===== config.mk =====
export PLATFORM = asap7
export DESIGN_NAME = spi_master_param
export DESIGN_NICKNAME = d
export VERILOG_FILES = /design/src/rtl/spi_master_param.sv
export SDC_FILE = /design/constraint.sdc
export NUM_CORES = 1
export LEC_CHECK = 0
export ABC_AREA = 1
export BUFFER_PORTS_ARGS = -buffer_cell BUFx2_ASAP7_75t_R
export CAP_MARGIN = 30
export CELL_PAD_IN_SITES_DETAIL_PLACEMENT = 1
export CELL_PAD_IN_SITES_GLOBAL_PLACEMENT = 1
export CORE_MARGIN = 1
export CORE_UTILIZATION = 43
export CORNER = TC
export CTS_BUF_LIST = BUFx16f_ASAP7_75t_R
export CTS_CLUSTER_SIZE = 16
export DETAILED_ROUTE_END_ITERATION = 10
export GPL_ROUTABILITY_DRIVEN = 0
export HOLD_SLACK_MARGIN = 5.0
export PLACE_DENSITY_LB_ADDON = 0.08
export SYNTH_ARGS = -nofsm -noshare
export SYNTH_HDL_FRONTEND = slang
export SYNTH_SLANG_ARGS = --single-unit

===== constraint.sdc =====
# times in ps, capacitances in fF
create_clock -name clk -period 320 [get_ports clk]
set_clock_uncertainty 10 [all_clocks]
set_input_delay 48 -clock clk [delete_from_list [all_inputs] [get_ports clk]]
set_output_delay 48 -clock clk [all_outputs]
set_load 0.5 [all_outputs]

===== src/rtl/spi_master_param.sv =====
// spi_master_param: SPI master with configurable word width, CPOL/CPHA, bit order,
// clock divider and chip selects. Multi-word frames keep CS asserted between words.
module spi_master_param #(
  parameter int unsigned DATA_W = 8,
  parameter int unsigned CS_NUM = 1,
  parameter int unsigned DIV_W  = 8,
  localparam int unsigned CS_W  = (CS_NUM > 1) ? $clog2(CS_NUM) : 1
) (
  input  logic              clk,
  input  logic              rst,
  input  logic              cfg_cpol,
  input  logic              cfg_cpha,
  input  logic              cfg_lsb_first,
  input  logic [DIV_W-1:0]  spi_clk_div,
  input  logic [CS_W-1:0]   cs_sel,
  input  logic              tx_valid,
  output logic              tx_ready,
  input  logic [DATA_W-1:0] tx_data,
  input  logic              tx_last,
  output logic              rx_valid,
  output logic [DATA_W-1:0] rx_data,
  output logic              busy,
  output logic              spi_clk,
  output logic [CS_NUM-1:0] spi_cs_n,
  output logic              spi_mosi,
  input  logic              spi_miso
);

  localparam int unsigned EDGES = 2 * DATA_W;
  localparam int unsigned EW    = $clog2(EDGES + 1);

  typedef enum logic [2:0] {IDLE, SETUP, SHIFT, DONE, HOLD, GAP} state_t;

  state_t            state;
  logic [DIV_W-1:0]  h_q;
  logic [DIV_W-1:0]  cnt;
  logic [EW-1:0]     edge_cnt;
  logic [DATA_W-1:0] tx_sh;
  logic [DATA_W-1:0] rx_sh;
  logic              cpol_q;
  logic              cpha_q;
  logic              lsb_q;
  logic              last_q;

  logic [DIV_W-1:0]  h_in;
  logic [EW-1:0]     edge_nxt;
  logic              accept;
  logic              cnt_done;
  logic              cpha_eff;
  logic              tx_bit;
  logic              first_bit;
  logic [DATA_W-1:0] tx_sh_nxt;
  logic [DATA_W-1:0] first_sh;
  logic [DATA_W-1:0] rx_sh_nxt;
  logic [CS_NUM-1:0] cs_dec;

  // Handshake, divider, shift-register and chip-select decode helpers
  always_comb begin
    h_in      = (spi_clk_div == '0) ? DIV_W'(1) : spi_clk_div;
    edge_nxt  = edge_cnt + EW'(1);
    accept    = tx_valid && tx_ready && ((state == IDLE) || (state == HOLD));
    cnt_done  = (cnt == h_q - DIV_W'(1));
    cpha_eff  = (state == IDLE) ? cfg_cpha : cpha_q;
    tx_bit    = lsb_q ? tx_sh[0] : tx_sh[DATA_W-1];
    tx_sh_nxt = lsb_q ? {1'b0, tx_sh[DATA_W-1:1]} : {tx_sh[DATA_W-2:0], 1'b0};
    first_bit = cfg_lsb_first ? tx_data[0] : tx_data[DATA_W-1];
    first_sh  = cfg_lsb_first ? {1'b0, tx_data[DATA_W-1:1]} : {tx_data[DATA_W-2:0], 1'b0};
    rx_sh_nxt = lsb_q ? {spi_miso, rx_sh[DATA_W-1:1]} : {rx_sh[DATA_W-2:0], spi_miso};
    cs_dec    = '1;
    for (int unsigned i = 0; i < CS_NUM; i++) begin
      cs_dec[i] = (cs_sel != CS_W'(i));
    end
  end

  // Transfer FSM; every output is registered here
  always_ff @(posedge clk) begin
    if (rst) begin
      state    <= IDLE;
      spi_cs_n <= '1;
      spi_clk  <= cfg_cpol;
      spi_mosi <= 1'b0;
      rx_valid <= 1'b0;
      rx_data  <= '0;
      busy     <= 1'b0;
      tx_ready <= 1'b0;
      cnt      <= '0;
      edge_cnt <= '0;
      h_q      <= DIV_W'(1);
      tx_sh    <= '0;
      rx_sh    <= '0;
      cpol_q   <= 1'b0;
      cpha_q   <= 1'b0;
      lsb_q    <= 1'b0;
      last_q   <= 1'b0;
    end else begin
      rx_valid <= 1'b0;
      case (state)
        IDLE: begin
          spi_clk  <= cfg_cpol;
          spi_mosi <= 1'b0;
          tx_ready <= 1'b1;
          if (accept) begin
            cpol_q   <= cfg_cpol;
            cpha_q   <= cfg_cpha;
            spi_cs_n <= cs_dec;
          end
        end
        SETUP, SHIFT: begin
          if (!cnt_done) begin
            cnt <= cnt + DIV_W'(1);
          end else if ((state == SHIFT) && (edge_cnt == EW'(EDGES))) begin
            state    <= DONE;
            rx_valid <= 1'b1;
            rx_data  <= rx_sh;
            cnt      <= '0;
          end else begin
            state    <= SHIFT;
            cnt      <= '0;
            spi_clk  <= ~spi_clk;
            edge_cnt <= edge_nxt;
            // Sampling edges alternate with launch edges; CPHA picks which comes first
            if (edge_nxt[0] != cpha_q) begin
              rx_sh <= rx_sh_nxt;
            end else if (cpha_q || (edge_nxt != EW'(EDGES))) begin
              spi_mosi <= tx_bit;
              tx_sh    <= tx_sh_nxt;
            end
          end
        end
        DONE: begin
          cnt <= '0;
          if (last_q) begin
            state    <= GAP;
            spi_cs_n <= '1;
            spi_mosi <= 1'b0;
          end else begin
            state    <= HOLD;
            tx_ready <= 1'b1;
          end
        end
        HOLD: begin
          spi_clk <= cpol_q;
        end
        GAP: begin
          if (cnt_done) begin
            state    <= IDLE;
            busy     <= 1'b0;
            tx_ready <= 1'b1;
            cnt      <= '0;
          end else begin
            cnt <= cnt + DIV_W'(1);
          end
        end
        default: state <= IDLE;
      endcase

      // Word accept (IDLE or HOLD) overrides the per-state assignments above
      if (accept) begin
        state    <= SETUP;
        busy     <= 1'b1;
        tx_ready <= 1'b0;
        h_q      <= h_in;
        lsb_q    <= cfg_lsb_first;
        last_q   <= tx_last;
        cnt      <= '0;
        edge_cnt <= '0;
        rx_sh    <= '0;
        if (cpha_eff) begin
          tx_sh <= tx_data;
        end else begin
          spi_mosi <= first_bit;
          tx_sh    <= first_sh;
        end
      end
    end
  end

endmodule


==> results of run 1 <==
## power groups by stage
stage / Clock [mW] / Combinational, mW / Sequential [mW]
floorplan: 0 / 0.585 / 0.314
global placement: 0 / 0.772 / 0.315
detailed placement: 0 / 0.777 / 0.315
CTS: 0.378 / 0.823 / 0.310
global route: 0.386 / 0.893 / 0.312
finish: 0.376 / 0.852 / 0.310
## worst max-delay path by stage
stage | cells after the start | to | slack (ps) | start
2_1_floorplan | 13 | tx_sh[1] | -27 | h_q[0]
3_3_place_gp | 13 | rx_sh[2] | -29 | h_q[1]
3_5_place_dp | 13 | rx_sh[2] | -36 | h_q[0]
4_1_cts | 13 | rx_sh[7] | -29 | h_q[0]
5_1_grt | 13 | rx_sh[5] | -46 | h_q[0]
6_report | 13 | rx_sh[2] | -33 | h_q[0]
## per-layer routing
layer,vias up,global-route usage,share of wire
M3,114,0.177,0.51
M5,0,0.0269,0.026
M2,2293,0.196,0.42
M7,-,0,0
M6,0,0,0
M1,1743,-,-
M4,33,0.0185,0.043
## layout make-up
class,instances,area share
Sequential cell,58,0.229
Clock inverter,4,0.00395
Clock buffer,12,0.0522
Tap cell,84,0.0332
Multi-Input combinational cell,327,0.509
Inverter,77,0.0470
Timing Repair Buffer,103,0.126
## sequential cells by signal (all words and copies together), names as in the netlist, 3 cells and up
register / flops
rx_data: 8
edge_cnt: 5
h_q: 8
rx_sh: 8
cnt: 8
state: 3
tx_sh: 8
## cells in the final DEF, fill, tap and decap left out, types with 3 or more instances in the layout
cell type  instances
BUFx16f           12
NOR3x2             3
BUFx2             38
AOI22x1            4
NAND2x2           21
NAND3x2            4
BUFx3             51
NOR2x1            43
INVx2              8
NOR2x2             8
OA211x2            4
OA21x2            16
AO21x1            35
NAND3x1           11
INVx1             71
AND3x1             6
NAND2x1           32
AO22x1            14
OR2x2              6
DFFHQNx1          58
OR3x1              5
XOR2x2            15
AND2x2            19
BUFx6f            14
AOI21x1           40
OAI21x1           29
## kinds of logic after synthesis
| logic type | synth area share |
|---|---|
| flops | 0.292 |
| xor+xnor | 0.0502 |
| simple gates | 0.290 |
| buf+inv | 0.0865 |
| compound gates | 0.281 |
## stage by stage
step	setup TNS [ps]	cells
after global routing	-1737	665
final	-1206	665
after detailed placement	-1273	636
after floorplan	-703	481
after global placement	-967	636
after CTS	-976	658
## Yosys cell counts
cell      number  share of area
BUFx3          4         0.0060
NOR2x1        46          0.070
OAI22x1        2         0.0050
XOR2x2        15          0.042
OR2x2          6         0.0091
NOR3x2         2          0.010
AND5x1         2         0.0040
OR4x1          1         0.0018
BUFx4f         1         0.0020
OA21x2        16          0.028
NAND2x2        6          0.015
NAND3x1       14          0.039
AND2x2        19          0.029
BUFx6f         1         0.0025
NOR2x2         5          0.013
BUFx2         13          0.016
OAI21x1       29          0.058
INVx1         72          0.054
AOI22x1        4          0.010
OA211x2        4         0.0081
AO21x1        35          0.053
XNOR2x2        2         0.0055
AND3x1         7          0.011
DFFHQNx1      58           0.29
XOR2x1         1         0.0030
NOR3x1         2         0.0055
AO22x1        14          0.032
OR3x1          5         0.0076
NAND2x1       47          0.071
AOI211x1       2         0.0060
NAND3x2        1         0.0050
AOI21x1       40          0.081
INVx2          5         0.0050
## timing repair
action | CTS | global route
pin swaps | 17 | 11
hold endpoints to repair | 0 | 0
gates resized for setup | 16 | 3
setup endpoints to repair | 45 | 45
setup buffers | 6 | 6
gates cloned | 1 | 1
==> summary.txt, run 1 <==
Setup path
  – CP peak stage delay: approximately 67 ps
  – WP buf/inv: 3
  – CP dominant cell by count: NAND2x2
  – Worst reg2reg path depth: 13
  – Crit Path Class: reg2reg
  – Setup crit start kind: flop
  – Crit Path Max Fanout: 4
  – Worst flop-to-flop path startpoint: h_q[0]
  – CP Data Arrival Time: between 300 and 400 ps
  – CP required: 343 ps
  – Slowest cell on the critical path: DFFHQNx1
  – Worst R2R Setup Slack: -33 ps
  – Critical Path End Type: flop
  – RR Endpoint: rx_sh[2]
  – Delay-heaviest family, CP: simple AND/OR/NAND/NOR gates
  – Crit-path cells: NAND2x2, NOR2x2, NAND2x2, INVx2, AOI21x1, NAND2x1, NAND2x2, NOR3x2, BUFx6f, NAND3x2, BUFx3, OAI21x1, AOI21x1

Synthesis
  – Synth warnings: 1
  – Syn Area/Cell: 0.120 um^2
  – Synth cell types: 33
  – Syn Inst Count: 481
  – Mapped Nets: 506
  – #FFs+latches synth: 58
  – Post-Syn Area: approximately 58 um^2
  – Sequential area share after synthesis: 0.292

Pwr
  – VDD IR max: 6.12 mV
  – Seq pwr share: 0.201
  – Clock power frac: 0.244
  – Logic pwr share: 0.554
  – Final Power: roughly 1.5 mW
  – Cell Pwr Density: about 21000 nW/um^2
  – Pleak: 73.3 nW
  – Net Sw Frac: 0.407
  – Int Power: a little over 0.9 mW
  – NetSw: approximately 0.63 mW

STA
  – Final worst slack: -33.2 ps
  – RSZ-0062 raised after global routing: true
  – Max-slew headroom: 0.704
  – Final setup viols: 45
  – Max Slew Vio Count: 0
  – Worst slew pin tran: between 90 and 100 ps
  – Final min period: 353 ps
  – Final hold violation count: 0
  – Min Hold Slack: 11.8 ps
  – Final Cycle Share: 1.10
  – F_max: between 2000 and 3000 MHz

Die
  – Initial Utilization: 0.441
  – Die Area: 185 um^2
  – Row cnt: 42
  – Area of the core: ~130 um^2
  – Vert. Die Dim: 13.6 um
  – Top Ports: 39
  – Die width: around 14 um

Routing
  – DRT M2 WL: 512 um
  – Via count: 4183
  – Drc violations: 0
  – Iteration-0 DRC Markers: 24
  – Via/cell ratio: 6.29
  – M3 wire length: 617 um
  – M4 WL post-DR: 52 um
  – Drt wl/cell: roughly 1.8 um
  – Routed WL: 1.21 mm
  – Drt pass-1 iters: 2
  – Routed Antenna Nets: 0

Global route
  – Largest net degree at the start of global routing: 17
  – Vias in the first global route: approximately 4200
  – Total track usage: 0.0862
  – Gr ovfl total: 0
  – First-pass GRT wire length: roughly 2.0 mm

Hold path
  – Hold depth: 2
  – Hold endpoint: last_q
  – Hold path start: tx_last
  – Min-delay worst type: in2reg

Cells and area
  – Ant diodes: 0
  – Multi-input logic area: 37.5 um^2
  – Fin util: 0.563
  – # fillers: slightly below 1000
  – Share of cells above drive strength 1: 0.386
  – Post-Layout Inst Area: 73.8 um^2
  – Reg area: 16.9 um^2
  – Final nets: 601
  – Area delta synth->final: 27.5%

Clocking
  – CTS sink cnt: 58
  – H-tree depth: 3
  – Clk root buf: BUFx16f
  – Number of CTS-inserted buffers: 9
  – Clk Latency, worst-skew pair: 47 ps
  – Hold buffer count at CTS: 0
  – Clock transition at path regs: about 11 ps
  – Clock Path Buffers: 2
  – CTS tree: built

Placement
  – DP Worst Slack: -36.4 ps
  – Dpl cell area: 67.5 um^2
  – Final HPWL DP: about 920 um
  – Buffers on Ports: 38

Status
  – Violated checks: setup timing
  – Status: finished, violations left

Flow run
  – Number of max-cap violations: 0
Note: power is estimated with default switching activity, not from simulation.
==> run 2: changes to the inputs <==
==> constraint.sdc (replaced) <==
# times in ps, capacitances in fF
create_clock -name clk -period 320 [get_ports clk]
set_clock_uncertainty 10 [all_clocks]
set_input_delay 0 -clock clk [delete_from_list [all_inputs] [get_ports clk]]
set_output_delay 0 -clock clk [all_outputs]
set_load 0.5 [all_outputs]
==> run 2 against run 1 <==
The flow still finishes with violations (setup timing). Routed wire length is 2.7% higher. Register-to-register slack better by 3 ps. Final area is 3.5% higher. Critical path type unchanged.
==> summary.txt, run 2 (synthesis results as in run 1) <==
Status
  – Status: finished, violations left
  – Violated checks: setup timing

Clocking
  – Clk root buf: BUFx16f
  – Clock Path Buffers: 2 (unchanged)
  – CTS tree: built
  – Clock transition at path regs: 10 ps (about the same)
  – Clk Latency, worst-skew pair: 47 ps (about the same)
  – Number of CTS-inserted buffers: 9 (unchanged)
  – H-tree depth: 3 (unchanged)
  – CTS sink cnt: 58 (unchanged)

Pwr
  – Final Power: 1.47 mW (-4.2%)
  – Int Power: 0.850 mW (-6.8%)
  – NetSw: 0.624 mW (-0.28%)
  – Cell Pwr Density: 19300 nW/um^2 (-7.4%)
  – Logic pwr share: 0.581 (+0.027)
  – VDD IR max: 5.65 mV (-7.6%)
  – Clock power frac: 0.208 (-0.036)
  – Pleak: 75.8 nW (+3.5%)
  – Net Sw Frac: 0.423 (+0.0165)
  – Seq pwr share: 0.210 (+0.009)

Setup path
  – CP required: 349 ps (+6 ps)
  – Worst R2R Setup Slack: -30 ps (+3 ps)
  – Worst flop-to-flop path startpoint: h_q[0]
  – RR Endpoint: rx_sh[3]
  – CP Data Arrival Time: 379 ps (+3 ps)
  – Worst reg2reg path depth: 12 (-1)
  – Crit Path Class: reg2reg
  – Crit Path Max Fanout: 5 (+1)
  – Critical Path End Type: flop
  – Setup crit start kind: flop

Cells and area
  – Area delta synth->final: 32.0%
  – Post-Layout Inst Area: 76.4 um^2 (+3.5%)
  – Most frequent cells in the layout: BUFx2, INVx1, DFFHQNx1, BUFx3, NOR2x1
  – Most common cell after layout, fill and taps aside: BUFx2
  – Share of cells above drive strength 1: 0.429 (+0.0430)
  – Ant diodes: 0 (unchanged)
  – Final nets: 636 (+5.8%)

Flow run
  – Number of max-cap violations: 0 (unchanged)

Placement
  – DP Worst Slack: -34.8 ps (+1.57 ps)
  – Dpl cell area: 67.6 um^2 (+0.17%)
  – Buffers on Ports: 38 (unchanged)
  – Final HPWL DP: 918 um (-0.24%)

Routing
  – Drt pass-1 iters: 3 (+1)
  – Via count: 4336 (+3.7%)
  – Routed Antenna Nets: 0 (unchanged)
  – Routed WL: 1.25 mm (+2.7%)
  – Via/cell ratio: 6.19 (-1.5%)
  – Drc violations: 0 (unchanged)
  – Iteration-0 DRC Markers: 46 (+92%)
  – Drt wl/cell: 1.78 um (-2.4%)

Global route
  – Vias in the first global route: 4446 (+4.9%)
  – Gr ovfl total: 0 (unchanged)
  – Total track usage: 0.0885 (+0.00231)
  – Largest net degree at the start of global routing: 17 (unchanged)
  – First-pass GRT wire length: 2.07 mm (+2.9%)

STA
  – RSZ-0062 raised after global routing: true
  – F_max: 2860 MHz (+0.93%)
  – Final min period: 350 ps (-3.24 ps)
  – Worst slew pin tran: 97.2 ps (+2.34 ps)
  – Final hold violation count: 0 (unchanged)
  – Final Cycle Share: 1.09 (-0.0101)
  – Max Slew Vio Count: 0 (unchanged)
  – Final worst slack: -29.9 ps (+3.24 ps)
  – Max-slew headroom: 0.696 (-0.00732)
  – Final setup viols: 43 (-4.4%)

Die
  – Initial Utilization: 0.441 (unchanged)
  – Vert. Die Dim: 13.6 um (unchanged)
  – Area of the core: 131 um^2 (unchanged)
  – Die Area: 185 um^2 (unchanged)
  – Top Ports: 39 (unchanged)
  – Die width: 13.6 um (unchanged)
  – Row cnt: 42 (unchanged)

Hold path
  – Hold endpoint: tx_sh[7]
  – Hold depth: 6 (+4)
  – Min-delay worst type: in2reg
  – Hold path start: tx_data[7]
run 2: cell count changes in the layout (fill, tap and decap cells not counted), moves of 6 or more:
cell	change
BUFx3	-6
NAND3x2	+6
BUFx2	+38
NAND3x1	-6
run 2: how the worst max path moves through the flow:
stage / end / start / cells past startpoint
2_1_floorplan: tx_sh[1] / h_q[0] / 13
3_3_place_gp: edge_cnt[1] / h_q[1] / 13
3_5_place_dp: rx_sh[2] / h_q[0] / 13
4_1_cts: edge_cnt[1] / h_q[1] / 13
5_1_grt: rx_sh[3] / h_q[0] / 12
6_report: rx_sh[3] / h_q[0] / 12
run 2: routing by layer:
metal / track usage / up-vias / wire length, um
M4: 0.0193 / 39 / 48
M7: 0 / - / 0
M2: 0.195 / 2381 / 511
M5: 0.0273 / 0 / 35
M3: 0.186 / 107 / 651
M1: - / 1809 / -
M6: 0 / 0 / 0
run 2: final cells by class:
| cell class | instances | area [um^2] |
|---|---|---|
| Clock inverter | 7 | 0.452 |
| Inverter | 77 | 3.47 |
| Tap cell | 84 | 2.45 |
| Sequential cell | 58 | 16.9 |
| Multi-Input combinational cell | 327 | 38.2 |
| Clock buffer | 9 | 2.89 |
| Fill cell | 991 | 54.7 |
| Timing Repair Buffer | 138 | 12.0 |
run 2: power groups by stage:
stage | clock [mW] | combinational [mW] | sequential [mW]
detailed placement | 0 | 0.778 | 0.315
global placement | 0 | 0.774 | 0.315
CTS | 0.309 | 0.812 | 0.310
global route | 0.318 | 0.898 | 0.312
finish | 0.307 | 0.857 | 0.310
floorplan | 0 | 0.585 | 0.314
run 2: per-stage QoR:
| stage | setup TNS (ps) | hold WS [ps] | util | instances |
|---|---|---|---|---|
| 2_1_floorplan | -703 | -2.91 | - | 481 |
| 3_3_place_gp | -919 | 13.9 | 0.516 | 636 |
| 3_5_place_dp | -1167 | 14.0 | 0.516 | 636 |
| 4_1_cts | -779 | 5.71 | 0.571 | 696 |
| 5_1_grt | -1469 | 7.46 | 0.583 | 700 |
| 6_report | -871 | 6.09 | 0.583 | 700 |
run 2: critical path: stages, from the launching register on:
cell and delay [ps]:
DFFHQNx2 68, NAND2x2 24, NOR2x2 22, BUFx3 25
AOI21x1 17, OAI21x1 14, NAND2x1 18, NOR2x2 16
NAND3x2 26, NOR3x2 35, BUFx6f 33, NAND3x1 17
AOI21x1 12
run 2: repair_timing:
action,in CTS,in global routing
hold endpoints to repair,27,0
pin swaps,25,24
gates resized for setup,12,13
gates cloned,2,0
setup buffers,5,4
hold buffers,38,0
setup endpoints to repair,45,45
==> run 3: changes to the inputs <==
CELL_PAD_IN_SITES_GLOBAL_PLACEMENT = 2   (was 1)
CORE_UTILIZATION = 39   (was 43)
SETUP_SLACK_MARGIN = 30.0   (was unset)
clock period = 375 ps   (was 320 ps; I/O delays follow)
==> run 3 against run 2 <==
The run now ends clean. Die area up 8.7%. Total power down 16%. Sequential share of layout area up 0.62 points. Routed wire length down 3.9%. Register-to-register slack better by 56 ps. Utilization down 6.8 points. Global-route usage down 1.1 points. Hold slack worse by 0.45 ps. Cell count down 3.1%. Combinational power down 22%. Count of clock-buffer cells in the layout up 2. Largest cell class unchanged.
==> summary.txt, run 3 (synthesis results as in run 1) <==
Setup path
  – WP buf/inv: 3 (+1)
  – CP required: 397 ps (+48 ps)
  – Crit Path Class: reg2reg
  – CP peak stage delay: 69 ps (about the same)
  – Slowest cell on the critical path: DFFHQNx2
  – Worst flop-to-flop path startpoint: h_q[1]
  – Critical Path End Type: flop
  – Crit-path cells: NAND2x2, NOR2x2, NAND2x2, INVx2, AOI21x1, BUFx6f, NOR2x2, NOR2x2, NAND3x2, BUFx3, NAND2x1, NAND2x1, AND2x2, AOI21x1
  – Worst R2R Setup Slack: 26 ps (+56 ps)
  – Setup crit start kind: flop
  – CP startpoint: h_q[1]
  – Crit Path Max Fanout: 4 (-1)
  – CP Data Arrival Time: 371 ps (-8 ps)
  – CP dominant cell by count: NOR2x2
  – Delay-heaviest family, CP: simple AND/OR/NAND/NOR gates

STA
  – Setup tns final: 0 ps (+871 ps)
  – Final setup viols: 0 (-100%)
  – Final hold violation count: 0 (unchanged)
  – Final Cycle Share: 0.931 (-0.162)
  – F_max: 2860 MHz (+0.20%)
  – Final min period: 349 ps (-0.688 ps)
  – Max-slew headroom: 0.483 (-0.213)
  – Worst slew pin tran: 165 ps (+68.2 ps)
  – Final worst slack: 25.8 ps (+55.7 ps)
  – RSZ-0062 raised after global routing: true
  – Max Slew Vio Count: 0 (unchanged)

Routing
  – Iteration-0 DRC Markers: 38 (-17%)
  – Drt pass-1 iters: 4 (+1)
  – Via count: 4152 (-4.2%)
  – Routed WL: 1.20 mm (-3.9%)
  – Drc violations: 0 (unchanged)
  – Routed Antenna Nets: 0 (unchanged)
  – Via/cell ratio: 6.12 (-1.1%)
  – Drt wl/cell: 1.77 um (-0.73%)

Global route
  – First-pass GRT wire length: 1.96 mm (-5.3%)
  – Vias in the first global route: 4208 (-5.4%)
  – Largest net degree at the start of global routing: 18 (+1)
  – Gr ovfl total: 0 (unchanged)
  – Total track usage: 0.0777 (-0.0108)

Hold path
  – Min-delay worst type: in2reg
  – Hold path start: tx_data[7]

Die
  – Die Area: 201 um^2 (+8.7%)
  – Die width: 14.2 um (+4.3%)
  – Initial Utilization: 0.401 (-0.0407)
  – Top Ports: 39 (unchanged)
  – Vert. Die Dim: 14.2 um (+4.3%)
  – Area of the core: 144 um^2 (+10%)
  – Row cnt: 44 (+4.8%)

Cells and area
  – Post-Layout Inst Area: 74.3 um^2 (-2.7%)
  – Most frequent cells in the layout: BUFx2, INVx1, DFFHQNx1, NAND2x1, AOI21x1
  – Area delta synth->final: 28.4%
  – Final nets: 610 (-4.1%)
  – Ant diodes: 0 (unchanged)
  – Most common cell after layout, fill and taps aside: BUFx2
  – Share of cells above drive strength 1: 0.398 (-0.0303)

Status
  – Status: completed

Clocking
  – Clock Path Buffers: 2 (unchanged)
  – CTS sink cnt: 58 (unchanged)
  – CTS tree: built
  – Number of CTS-inserted buffers: 9 (unchanged)
  – H-tree depth: 3 (unchanged)
  – Clock transition at path regs: 10 ps (about the same)
  – Clk Latency, worst-skew pair: 48 ps (about the same)
  – Clk root buf: BUFx16f

Placement
  – Buffers on Ports: 38 (unchanged)
  – Dpl cell area: 63.6 um^2 (-5.9%)
  – Final HPWL DP: 901 um (-1.8%)
  – DP Worst Slack: 2.07 ps (+36.9 ps)

Pwr
  – Int Power: 0.714 mW (-16%)
  – NetSw: 0.521 mW (-16%)
  – Logic pwr share: 0.540 (-0.041)
  – Seq pwr share: 0.216 (+0.006)
  – VDD IR max: 3.30 mV (-42%)
  – Cell Pwr Density: 16600 nW/um^2 (-14%)
  – Final Power: 1.24 mW (-16%)
  – Net Sw Frac: 0.422 (-0.00144)
  – Clock power frac: 0.244 (+0.036)
  – Pleak: 71.6 nW (-5.5%)

Flow run
  – Number of max-cap violations: 0 (unchanged)
## run 3: changes by cell type in the layout (fill, tap and decap cells not counted), moves of 2 or more
cell     previous run  this run
NAND2x2            18        13
NAND2x1            35        40
BUFx3              45        24
BUFx6f             17        11
NOR2x1             41        39
NOR2x2             10        12
BUFx16f             9        11
## run 3: per-layer routing
metal,wire length (um),vias up,track usage
M1,-,1758,-
M3,606,102,0.156
M7,0,-,0
M6,0,0,0
M5,34,0,0.0263
M4,51,34,0.0199
M2,505,2258,0.174
## run 3: timing repair
item / CTS / global route
setup endpoints to repair: 37 / 45
hold endpoints to repair: 27 / 0
gates resized for setup: 4 / 23
hold buffers: 38 / 0
setup buffers: 14 / 4
pin swaps: 12 / 13
## run 3: final timing paths
kind | to | depth (start not counted)
min reg2reg | spi_clk | 1
max | spi_clk | 14
min | tx_sh[7] | 6
max reg2reg | spi_clk | 14
## run 3: power by group through the flow
stage / clock network [mW] / logic [mW] / registers, mW
after floorplan: 0 / 0.480 / 0.268
after global placement: 0 / 0.560 / 0.271
after detailed placement: 0 / 0.563 / 0.272
after CTS: 0.305 / 0.626 / 0.267
after global routing: 0.313 / 0.702 / 0.268
final: 0.302 / 0.667 / 0.266
## run 3: cell type report
type,instances,area [um^2]
timing repair buffer,112,9.51
clock inverter,5,0.365
clock buffer,11,3.53
sequential,58,16.9
multi-input combinational,327,37.9
inverter,77,3.47
fill,1019,70.1
tap,88,2.57
## run 3: tightest hold or removal path: cells and delay by family
kind,cells,cell delay [ps]
compound gates,4,45
buf+inv,1,17
simple gates,1,12
## run 3: stage by stage
step	hold WS (ps)	utilization	instances
finish	5.64	0.515	678
detailed placement	14.4	0.441	606
global route	7.12	0.515	678
floorplan	-2.91	-	481
CTS	5.31	0.499	674
global placement	13.8	0.441	606
